## config.mk

```make
export PLATFORM = asap7
export DESIGN_NAME = sr_seq_flat
export DESIGN_NICKNAME = d
export VERILOG_FILES = /design/src/rtl/sr_seq_if.sv /design/src/rtl/sr_seq.sv /design/src/flat_wrapper.sv
export SDC_FILE = /design/constraint.sdc
export NUM_CORES = 1
export LEC_CHECK = 0
export ABC_AREA = 1
export BUFFER_PORTS_ARGS = -buffer_cell BUFx2_ASAP7_75t_R
export CORE_AREA = 1 1 9 9.2
export CORNER = TC
export CTS_BUF_LIST = BUFx4_ASAP7_75t_R
export DETAILED_ROUTE_END_ITERATION = 12
export DIE_AREA = 0 0 10 10.2
export PLACE_DENSITY = 0.87
export SLEW_MARGIN = 5
export SYNTH_ARGS = -nofsm -noshare
export SYNTH_HDL_FRONTEND = slang
export SYNTH_SLANG_ARGS = --single-unit
```

## constraint.sdc

```tcl
# times in ps, capacitances in fF
create_clock -name clk -period 250 [get_ports clk]
set_clock_uncertainty 15 [all_clocks]
set_input_delay 62.5 -clock clk [delete_from_list [all_inputs] [get_ports clk]]
set_output_delay 62.5 -clock clk [all_outputs]
set_load 10 [all_outputs]
```

## src/rtl/sr_seq_if.sv

```systemverilog
// Handshake and data bundle for the sequential right shifter.
// The requester drives operands and start; the shifter returns status and result.
interface sr_seq_if #(
  parameter int WIDTH = 16,
  parameter int SW    = $clog2(WIDTH)
);
  logic             start;
  logic [1:0]       mode;
  logic [SW-1:0]    shamt;
  logic [WIDTH-1:0] in;
  logic             busy;
  logic             done;
  logic [WIDTH-1:0] out;

  modport master (output start, mode, shamt, in, input busy, done, out);
  modport slave  (input start, mode, shamt, in, output busy, done, out);
endinterface

```

## src/rtl/sr_seq.sv

```systemverilog
// Multi-cycle right shifter: logical, arithmetic or rotate, one bit per clock,
// with a start/busy/done handshake and a registered result.
module sr_seq #(
  parameter int WIDTH = 16,
  parameter int SW    = $clog2(WIDTH)
) (
  input  logic     clk,
  input  logic     reset,
  sr_seq_if.slave  bus
);

  typedef enum logic [1:0] {
    IDLE  = 2'd0,
    SHIFT = 2'd1,
    DONE  = 2'd2
  } state_t;

  state_t           state_q, state_d;
  logic [WIDTH-1:0] acc_q, acc_d;
  logic [SW-1:0]    cnt_q, cnt_d;
  logic [1:0]       md_q, md_d;
  logic [WIDTH-1:0] out_q, out_d;

  logic             fill;
  logic [WIDTH-1:0] shifted;

  always_ff @(posedge clk or negedge reset) begin
    if (!reset) begin
      state_q <= IDLE;
      acc_q   <= '0;
      cnt_q   <= '0;
      md_q    <= '0;
      out_q   <= '0;
    end else begin
      state_q <= state_d;
      acc_q   <= acc_d;
      cnt_q   <= cnt_d;
      md_q    <= md_d;
      out_q   <= out_d;
    end
  end

  // Mode 11 falls into the default arm and behaves as a logical shift.
  always_comb begin
    case (md_q)
      2'b01:   fill = acc_q[WIDTH-1];
      2'b10:   fill = acc_q[0];
      default: fill = 1'b0;
    endcase
    shifted = {fill, acc_q[WIDTH-1:1]};
  end

  always_comb begin
    state_d = state_q;
    acc_d   = acc_q;
    cnt_d   = cnt_q;
    md_d    = md_q;
    out_d   = out_q;
    case (state_q)
      IDLE: begin
        if (bus.start) begin
          acc_d = bus.in;
          cnt_d = bus.shamt;
          md_d  = bus.mode;
          if (bus.shamt == '0) begin
            state_d = DONE;
            out_d   = bus.in;
          end else begin
            state_d = SHIFT;
          end
        end
      end
      SHIFT: begin
        acc_d = shifted;
        cnt_d = cnt_q - SW'(1);
        // Last step: publish the shifted value in the same edge that enters DONE.
        if (cnt_q == SW'(1)) begin
          state_d = DONE;
          out_d   = shifted;
        end
      end
      DONE:    state_d = IDLE;
      default: state_d = IDLE;
    endcase
  end

  always_comb begin
    bus.busy = (state_q != IDLE);
    bus.done = (state_q == DONE);
    bus.out  = out_q;
  end

endmodule

```

## src/flat_wrapper.sv

```systemverilog
// flat-port wrapper written by rule: the top's interface ports become plain ports
module sr_seq_flat 
#(
  parameter int WIDTH = 16,
  parameter int SW    = $clog2(WIDTH)
)
  (clk, reset, bus_start, bus_mode, bus_shamt, bus_in, bus_busy, bus_done, bus_out);
  sr_seq_if #(.WIDTH(WIDTH), .SW(SW)) bus_i ();
  input  logic clk;
  input  logic reset;
  input wire logic [$bits(bus_i.start)-1:0] bus_start;
  input wire logic [$bits(bus_i.mode)-1:0] bus_mode;
  input wire logic [$bits(bus_i.shamt)-1:0] bus_shamt;
  input wire logic [$bits(bus_i.in)-1:0] bus_in;
  output wire logic [$bits(bus_i.busy)-1:0] bus_busy;
  output wire logic [$bits(bus_i.done)-1:0] bus_done;
  output wire logic [$bits(bus_i.out)-1:0] bus_out;
  assign bus_i.start = bus_start;
  assign bus_i.mode = bus_mode;
  assign bus_i.shamt = bus_shamt;
  assign bus_i.in = bus_in;
  assign bus_busy = bus_i.busy;
  assign bus_done = bus_i.done;
  assign bus_out = bus_i.out;
  sr_seq #(.WIDTH(WIDTH), .SW(SW)) u_core (.clk(clk), .reset(reset), .bus(bus_i));
endmodule
```

==> results of run 1 <==
[per-stage QoR]
stage | instance area [um^2] | worst slack, ps
5_1_grt | 41.90 | -39.86
3_5_place_dp | 39.00 | -4.087
4_1_cts | 41.13 | -33.09
2_1_floorplan | 33.49 | -15.26
3_3_place_gp | 39.00 | -0.4886
6_report | 41.90 | -34.80
[cell usage after synthesis, drive strengths merged]
library cell	count	area, um^2
OAI22	3	0.4374
OA21	4	0.4082
AND3	1	0.08748
OR2	1	0.08748
NOR3	1	0.1604
OAI21	38	4.432
BUF	11	1.196
INV	27	1.254
OR3	1	0.08748
DFFASRHQN	40	15.16
AND2	16	1.400
TIEHI	1	0.04374
NOR2	24	2.158
XNOR2	1	0.1604
NAND2	8	0.7582
AO21	20	1.764
NAND3	1	0.2916
AOI21	16	1.866
[worst register-to-register path: cells and delay by family, from the launching register on]
family	cells	stage delay [ps]
AOI/OAI and AO/OA	3	65
buffers and inverters	4	79
DFF	1	62
and+or+nand+nor	1	24
[worst max path at each step]
stage                 startpoint  depth (start not counted)  slack [ps]                 end
6_report       u_core.state_q[0]                          5         -35            bus_done
5_1_grt        u_core.state_q[0]                          5         -40            bus_done
4_1_cts        u_core.state_q[0]                          5         -33            bus_done
3_5_place_dp   u_core.state_q[0]                          5          -4  u_core.bus.out[14]
3_3_place_gp   u_core.state_q[1]                          7        -0.5   u_core.bus.out[8]
2_1_floorplan  u_core.state_q[0]                          7         -15  u_core.bus.out[14]
[sequential cells by signal, indices dropped and copies added (netlist names)]
signal          count
u_core.bus.out     16
u_core.md_q         2
u_core.cnt_q        4
u_core.acc_q       16
u_core.state_q      2
[cells by family after synthesis]
group | synth area share, %
other | 0.1377
AO/OA/AOI/OAI | 28.05
buffers and inverters | 7.713
flip-flops | 47.75
XOR/XNOR | 0.5051
AND/OR/NAND/NOR | 15.84
[cell type report]
cell class / instances / area (um^2) / area share, %
flip-flops and latches: 40 / 15.16 / 36.19
repair buffers: 69 / 6.998 / 16.70
clock inverters: 2 / 0.1312 / 0.3132
tie cells: 40 / 1.750 / 4.175
inverters: 27 / 1.283 / 3.062
clock buffers: 6 / 0.6124 / 1.461
multi-input cells: 135 / 14.22 / 33.92
well taps: 60 / 1.750 / 4.175
[repair_timing]
action | 4_1_cts | 5_1_grt
setup buffers | 8 | 2
hold buffers | 1 | 0
cloned | 0 | 1
gates resized for setup | 24 | 20
hold endpoints to repair | 6 | 0
endpoints found under the setup margin | 35 | 31
pin swaps | 20 | 9
[layout by cell type, fill, tap and decap left out]
cell         count
BUFx4            6
NOR2x2           3
OAI22x1          3
AND2x2          16
TIEHIx1         40
BUFx4f           4
AOI21x1         16
NOR3x1           1
OAI21x1         38
OR3x1            1
NAND3x2          1
BUFx6f          21
BUFx3           18
NOR2x1          21
NAND2x2          1
INVx2            6
AND3x1           1
AO21x1          19
INVx1           21
OA21x2           4
NAND2x1          7
BUFx2           26
DFFASRHQNx1     40
INVx3            2
OR2x2            1
AO21x2           1
XNOR2x2          1
[per-layer routing]
metal,vias up,track usage [%]
M2,1202,15.01
M3,138,16.53
M1,857,-
M6,0,0
M5,0,3.042
M7,-,0
M4,34,2.604
[report_power, final]
| part | internal, mW | switching [mW] |
|---|---|---|
| combinational | 0.381 | 0.594 |
| sequential | 0.337 | 0.0494 |
| clock | 0.0460 | 0.0621 |
==> results.cfg, run 1 <==
[place]
port_buffers = 42
place_congestion = 0.5063
dpl.hpwl_um = 446.1
dp.cells = 360

[clocking]
cts_max_level = 2
clock_latency_ps = 56
path_clk_slew_ps = 24
cts_tree = done
root_buffer = BUFx4
clkSinkCount = 40
cts_buffers = 5
clock_path_buffers = 2

[detailed_routing]
maxUsedRoutingLayer = M5
detail_route.vias_per_cell = 5.887
drt-initial-drc-count = 30
vias = 2231
m3_length_um = 314
wl_m4_um = 65
firstDrtPassIters = 3
drc = 0
wl_um = 593
wire_per_inst_um = 1.565
ant_nets = 0
wl_m2_um = 186

[timing]
fmax_ghz = 3.511
worst_pin_slew_ps = 88.47
post-route-period-util_pct = 113.9
whs_ps = 11.21
finalSetupViolations = 28
relSlewSlack_pct = 72.35
fin_ws_ps = -34.80
min_period_ps = 284.8
rsz0062_at_grt = yes
finalSetupTns_ps = -262.1
slew_violations = 0
hold_violations = 0

[synthesis]
synth_cells = 214
yosysUniqueCellTypes = 25
yosysSeqAreaShare_pct = 47.75
synth-seq-cells = 40
synth.avg_cell_area_um2 = 0.1484
synth_area_um2 = 31.76
synth_warnings = 1

[cells_and_area]
drive_gt1_share_pct = 34.80
fill_cells = 328
synthToLayoutAreaGrowth_pct = 31.96
antenna_cells = 0
stdcell_count = 379
final_core_utilization_pct = 65.17
nets = 343

[min_path]
min_from = bus_shamt[2]
hold_path.class = input port to register
hold_depth = 3
hold-path-endpoint = u_core.cnt_q[2]

[die]
start_util_pct = 49.39
fp.coreArea_um2 = 64.30
die_x_um = 10
ios = 43
die_area_um2 = 102.0
num_rows = 30
dieHeight_um = 10.20

[setup_path]
r2r_cells = 8
cp_data_required_time_ps = 173
critPathTopFamily = buffers and inverters
r2r_start = u_core.state_q[0]
cp-end-kind = primary output
crit_path_top_delay_cell = DFFASRHQNx1
r2r_slack_ps = -14
start_kind = register
worstPathArrival_ps = 207
cp_slowest_stage_delay_ps = 64
crit_fanout = 4
crit_chain = BUFx3 > INVx3 > BUFx6f > NOR2x2 > BUFx6f
crit_type = register to primary output
cpMostUsedCell = BUFx6f
r2r-end = u_core.bus.out[7]
crit_buf_inv = 4

[pwr]
cellPowerDensity_nw_per_um2 = 35060
total_power_mw = 1.469
peakVddDrop_mv = 10.35
cellLeakagePower_nw = 28.54

[global_route]
grt_usage_pct = 7.645
grt_pass1_vias = 2263
grt_pass1_wl_um = 985
grt-ovfl-total = 0
grt_start_max_net_pins = 23

[outcome]
run_status = complete, but fails checks
failed_checks = setup timing

[run]
cap_violations = 0
Note: power is estimated with default switching activity, not from simulation.
==> run 2, diff against run 1 <==
CELL_PAD_IN_SITES_DETAIL_PLACEMENT = 1   (was default)
CELL_PAD_IN_SITES_GLOBAL_PLACEMENT = 2   (was default)
CORE_AREA = 1 1 10.7 10.9   (was 1 1 9 9.2)
DIE_AREA = 0 0 11.7 11.9   (was 0 0 10 10.2)
==> run 2 against run 1 <==
Against the previous run: the run still ends with setup timing unresolved; worst setup slack improved by 6.1 ps; worst hold slack got worse by 9.2 ps; register-to-register slack improved by 2 ps; core utilization fell by 19 points; clock-buffer cell count stayed put; clock power hardly changed; combinational power increased by 6%; critical path depth decreased by 2; final area grew 2.8%; via count increased by 1.5%; global-route usage shrank 1.7 points; die area up 36%; critical endpoint is now bus_busy; largest power group unchanged.
==> results.cfg, run 2 (synthesized netlist as in run 1, its figures left out) <==
[outcome]
run_status = complete, but fails checks
failed_checks = setup timing

[setup_path]
cp-end-kind = primary output
r2r_cells = 7
r2r_start = u_core.state_q[0]
cp_data_required_time_ps = 173
crit_type = register to primary output
worstPathArrival_ps = 201
r2r_slack_ps = -12
r2r-end = u_core.bus.out[4]
crit_fanout = 4
start_kind = register

[place]
port_buffers = 42
preCtsSetupSlack_ps = -2.950
dp.cells = 373
dpl.hpwl_um = 471.3
post_dp_cell_area_um2 = 39.32
place_congestion = 0.5144

[timing]
min_period_ps = 278.7
rsz0062_at_grt = yes
finalSetupTns_ps = -269.2
finalSetupViolations = 26
relSlewSlack_pct = 76.74
hold_violations = 0
worst_pin_slew_ps = 74.44
whs_ps = 2.039
fin_ws_ps = -28.66
post-route-period-util_pct = 111.5
fmax_ghz = 3.589
slew_violations = 0

[cells_and_area]
nets = 348
stdcell_count = 396
final_cell_mix = DFFASRHQNx1, TIEHIx1, OAI21x1, BUFx2, BUFx6f
final_core_utilization_pct = 45.86
synthToLayoutAreaGrowth_pct = 35.68
antenna_cells = 0
drive_gt1_share_pct = 35.49
finalInstanceArea_um2 = 43.08

[pwr]
peakVddDrop_mv = 8.478
total_power_mw = 1.527
cellLeakagePower_nw = 29.72
cellPowerDensity_nw_per_um2 = 35450

[die]
die_x_um = 11.70
fp.coreArea_um2 = 93.95
start_util_pct = 33.80
num_rows = 36
dieHeight_um = 11.90
ios = 43
die_area_um2 = 139.2

[detailed_routing]
detail_route.vias_per_cell = 5.717
drt-initial-drc-count = 41
drc = 0
maxUsedRoutingLayer = M5
m3_length_um = 338
wl_um = 663
wl_m2_um = 252
wl_m4_um = 48
vias = 2264
firstDrtPassIters = 2
ant_nets = 0
wire_per_inst_um = 1.674

[clocking]
root_buffer = BUFx4
cts_max_level = 2
path_clk_slew_ps = 25
clock_latency_ps = 56
cts_tree = done
cts_buffers = 5
clock_path_buffers = 2
clkSinkCount = 40

[global_route]
grt_pass1_wl_um = 1045
grt_usage_pct = 5.922
grt-ovfl-total = 0
grt_pass1_vias = 2247
grt_start_max_net_pins = 41

[run]
cap_violations = 0

[min_path]
hold_path.class = input port to async pin
==> run 2: worst max path at each step <==
stage | from | endpoint | slack [ps] | cells past startpoint
3_5_place_dp | u_core.state_q[0] | u_core.bus.out[11] | -3 | 6
6_report | u_core.state_q[0] | bus_busy | -29 | 3
5_1_grt | u_core.state_q[0] | bus_busy | -36 | 3
4_1_cts | u_core.state_q[0] | bus_busy | -30 | 3
3_3_place_gp | u_core.state_q[0] | u_core.bus.out[9] | 0.8 | 6
2_1_floorplan | u_core.state_q[0] | u_core.bus.out[14] | -15 | 7
==> run 2: cell type report <==
class / instances / area (um^2)
tie: 40 / 1.750
multi-input combinational: 135 / 14.22
fill: 649 / 50.87
clock buffer: 6 / 0.6124
timing repair buffer: 74 / 7.844
sequential: 40 / 15.16
tap: 72 / 2.100
clock inverter: 2 / 0.1312
inverter: 27 / 1.268
==> run 2: where the power goes <==
group	internal (mW)	switching [mW]	total (mW)	leakage, nW
logic	0.423	0.608	1.03	21.6
registers	0.337	0.0499	0.387	7.24
clock network	0.0460	0.0635	0.109	0.844
==> run 2: worst max-delay path, cell delays in order, from the launching register on <==
cell         delay [ps]
DFFASRHQNx1          77
BUFx3                32
NAND2x2              11
BUFx6f               24
==> run 2: per-layer routing <==
layer  GRT usage [%]  up-vias
M7                 0        -
M3             12.74      109
M2             12.34     1260
M6                 0        0
M5             1.676        0
M1                 -      867
M4             2.024       28
==> run 2: repair_timing <==
| action | in CTS | in global routing |
|---|---|---|
| pin swaps | 19 | 2 |
| hold buffers | 0 | 0 |
| setup buffers | 8 | 5 |
| gates cloned | 1 | 2 |
| setup endpoints to repair | 34 | 45 |
| endpoints found under the hold margin | 0 | 0 |
| resized for setup | 30 | 25 |
==> run 3, diff against run 2 <==
ABC_AREA = default   (was 1)
CORE_AREA = 1 1 10.5 10.7   (was 1 1 10.7 10.9)
DIE_AREA = 0 0 11.5 11.7   (was 0 0 11.7 11.9)
PLACE_DENSITY = 0.88   (was 0.87)
==> run 3 against run 2 <==
Against the previous run: the flow still finishes with violations (setup timing); worst hold slack better by 6.6 ps; first-iteration DRC count up 37%; die area down 3.4%; sequential cell count unchanged; area after synthesis down 5.6%; critical path type unchanged; synthesized cell count down 0.47%; total power up 2.3%; largest cell class unchanged; sequential share of layout area down 0.15 points; sequential power up 8.3%; register-to-register slack worse by 18 ps; non-clock buffer count up 15; final area up 0.44%.
==> results.cfg, run 3 <==
[synthesis]
synthArstFlopShare_pct = 100.0
synth_area_um2 = 29.98
yosysSeqAreaShare_pct = 50.58
synth.avg_cell_area_um2 = 0.1407
synth-seq-cells = 40
synth_cells = 213
synth_commonest_cells = DFFASRHQNx1, NAND2x1, OA21x2
synth_top_area_share_pct = 50.58
synth_most_common_cell = DFFASRHQNx1
synth_top_area_cell = DFFASRHQNx1
synth_ff_type = DFFASRHQNx1
synth_warnings = 1
yosysUniqueCellTypes = 23
synth_area_leaders = DFFASRHQNx1, OA21x2, NAND2x1

[global_route]
grt_pass1_wl_um = 1018
grt_start_max_net_pins = 41
grt-ovfl-total = 0
grt_usage_pct = 5.925
grt_pass1_vias = 2221

[timing]
rsz0062_at_grt = yes
fin_ws_ps = -38.49
relSlewSlack_pct = 43.55
finalSetupViolations = 29
post-route-period-util_pct = 115.4
worst_pin_slew_ps = 180.7
slew_violations = 0
whs_ps = 8.649
fmax_ghz = 3.466
min_period_ps = 288.5
hold_violations = 0

[detailed_routing]
drt-initial-drc-count = 56
ant_nets = 0
m3_length_um = 332
firstDrtPassIters = 4
vias = 2264
wl_um = 685
wl_m2_um = 271
wire_per_inst_um = 1.683
drc = 0
detail_route.vias_per_cell = 5.563
wl_m4_um = 47

[clocking]
root_buffer = BUFx4
clkSinkCount = 40
clock_latency_ps = 56
ctsHoldBuffers = 0
clock_path_buffers = 2
path_clk_slew_ps = 24
cts_tree = done
cts_max_level = 2
cts_buffers = 5

[die]
start_util_pct = 33.57
die_area_um2 = 134.6
num_rows = 35
die_x_um = 11.50
ios = 43
fp.coreArea_um2 = 89.30
dieHeight_um = 11.70

[place]
post_dp_cell_area_um2 = 37.65
place_congestion = 0.5367
port_buffers = 42
preCtsSetupSlack_ps = -21.05
dpl.hpwl_um = 436.6

[setup_path]
crit_type = register to primary output
cp-end-kind = primary output
crit_path_top_delay_cell = DFFASRHQNx1
critPathLaunch = u_core.state_q[1]
r2r_start = u_core.state_q[1]
critPathTopFamily = flip-flops
worstPathArrival_ps = 211
cp_data_required_time_ps = 173
start_kind = register
crit_buf_inv = 3
cp_slowest_stage_delay_ps = 81
crit_chain = INVx3 > BUFx6f > AND2x4 > BUFx12f
crit_fanout = 4

[cells_and_area]
fill_cells = 625
synthToLayoutAreaGrowth_pct = 44.36
drive_gt1_share_pct = 47.48
nets = 361
layout_commonest_cell = BUFx3
final_cell_mix = BUFx3, DFFASRHQNx1, TIEHIx1, OA21x2, INVx1
antenna_cells = 0
finalInstanceArea_um2 = 43.27

[min_path]
min_from = bus_mode[0]
hold_path.class = input port to register

[run]
cap_violations = 0

[pwr]
total_power_mw = 1.562
cellLeakagePower_nw = 31.50
peakVddDrop_mv = 7.892
cellPowerDensity_nw_per_um2 = 36100

[outcome]
run_status = complete, but fails checks
failed_checks = setup timing
[run 3: logic make-up (layout without fill, tap and decap cells)]
group | after synthesis | after routing | share of synthesized area [%]
simple gates | 65 | 65 | 19.07
flops | 40 | 40 | 50.58
buf+inv | 40 | 125 | 7.928
compound gates | 67 | 67 | 22.28
other cells | 1 | 40 | 0.1459
[run 3: area by class of cell]
cell class / count / area [um^2] / area share (%)
Timing Repair Buffer: 89 / 8.617 / 19.91
Multi-Input combinational cell: 132 / 13.65 / 31.54
Clock inverter: 1 / 0.05832 / 0.1348
Clock buffer: 7 / 0.7144 / 1.651
Sequential cell: 40 / 15.16 / 35.04
Inverter: 28 / 1.283 / 2.965
Tap cell: 70 / 2.041 / 4.717
Tie cell: 40 / 1.750 / 4.043
[run 3: through the flow]
stage          instances  setup TNS [ps]  utilization (%)
2_1_floorplan        252          -41.83                -
3_3_place_gp         371          -285.0            42.16
3_5_place_dp         371          -317.1            42.16
4_1_cts              391          -336.9            45.68
5_1_grt              407          -645.3            48.46
6_report             407          -507.9            48.46
[run 3: path summary, 6_finish.rpt]
check                      cells after the start                end  slack, ps
min reg2reg                                    2    u_core.acc_q[0]         57
max reg2reg                                    6  u_core.bus.out[9]        -30
max                                            4           bus_done        -38
min in group asynchronous                      1    u_core.acc_q[5]         21
max in group asynchronous                      1    u_core.cnt_q[3]        161
min                                            2     u_core.md_q[0]          9
[run 3: worst register-to-register path, delay by kind of cell, from the launching register on]
family | cells | stage delay, ps
compound gates | 2 | 69
buf+inv | 2 | 62
flops | 1 | 81
simple gates | 2 | 37
[run 3: power by group]
part / internal (mW) / switching (mW)
registers: 0.343 / 0.0762
clock network: 0.0513 / 0.0616
logic: 0.502 / 0.527
[run 3: metal layers]
layer,part of all wire (%),vias to the layer above,GRT usage [%]
M1,-,888,-
M2,40,1247,12.91
M3,48,98,11.91
M4,6.9,31,1.764
M5,5.0,0,2.509
M6,0,0,0
M7,0,-,0
[run 3: repair_timing]
| item | CTS | global route |
|---|---|---|
| pin swaps | 0 | 3 |
| resized for setup | 46 | 32 |
| setup buffers | 8 | 14 |
| setup endpoints to repair | 50 | 49 |
| cloned | 4 | 2 |
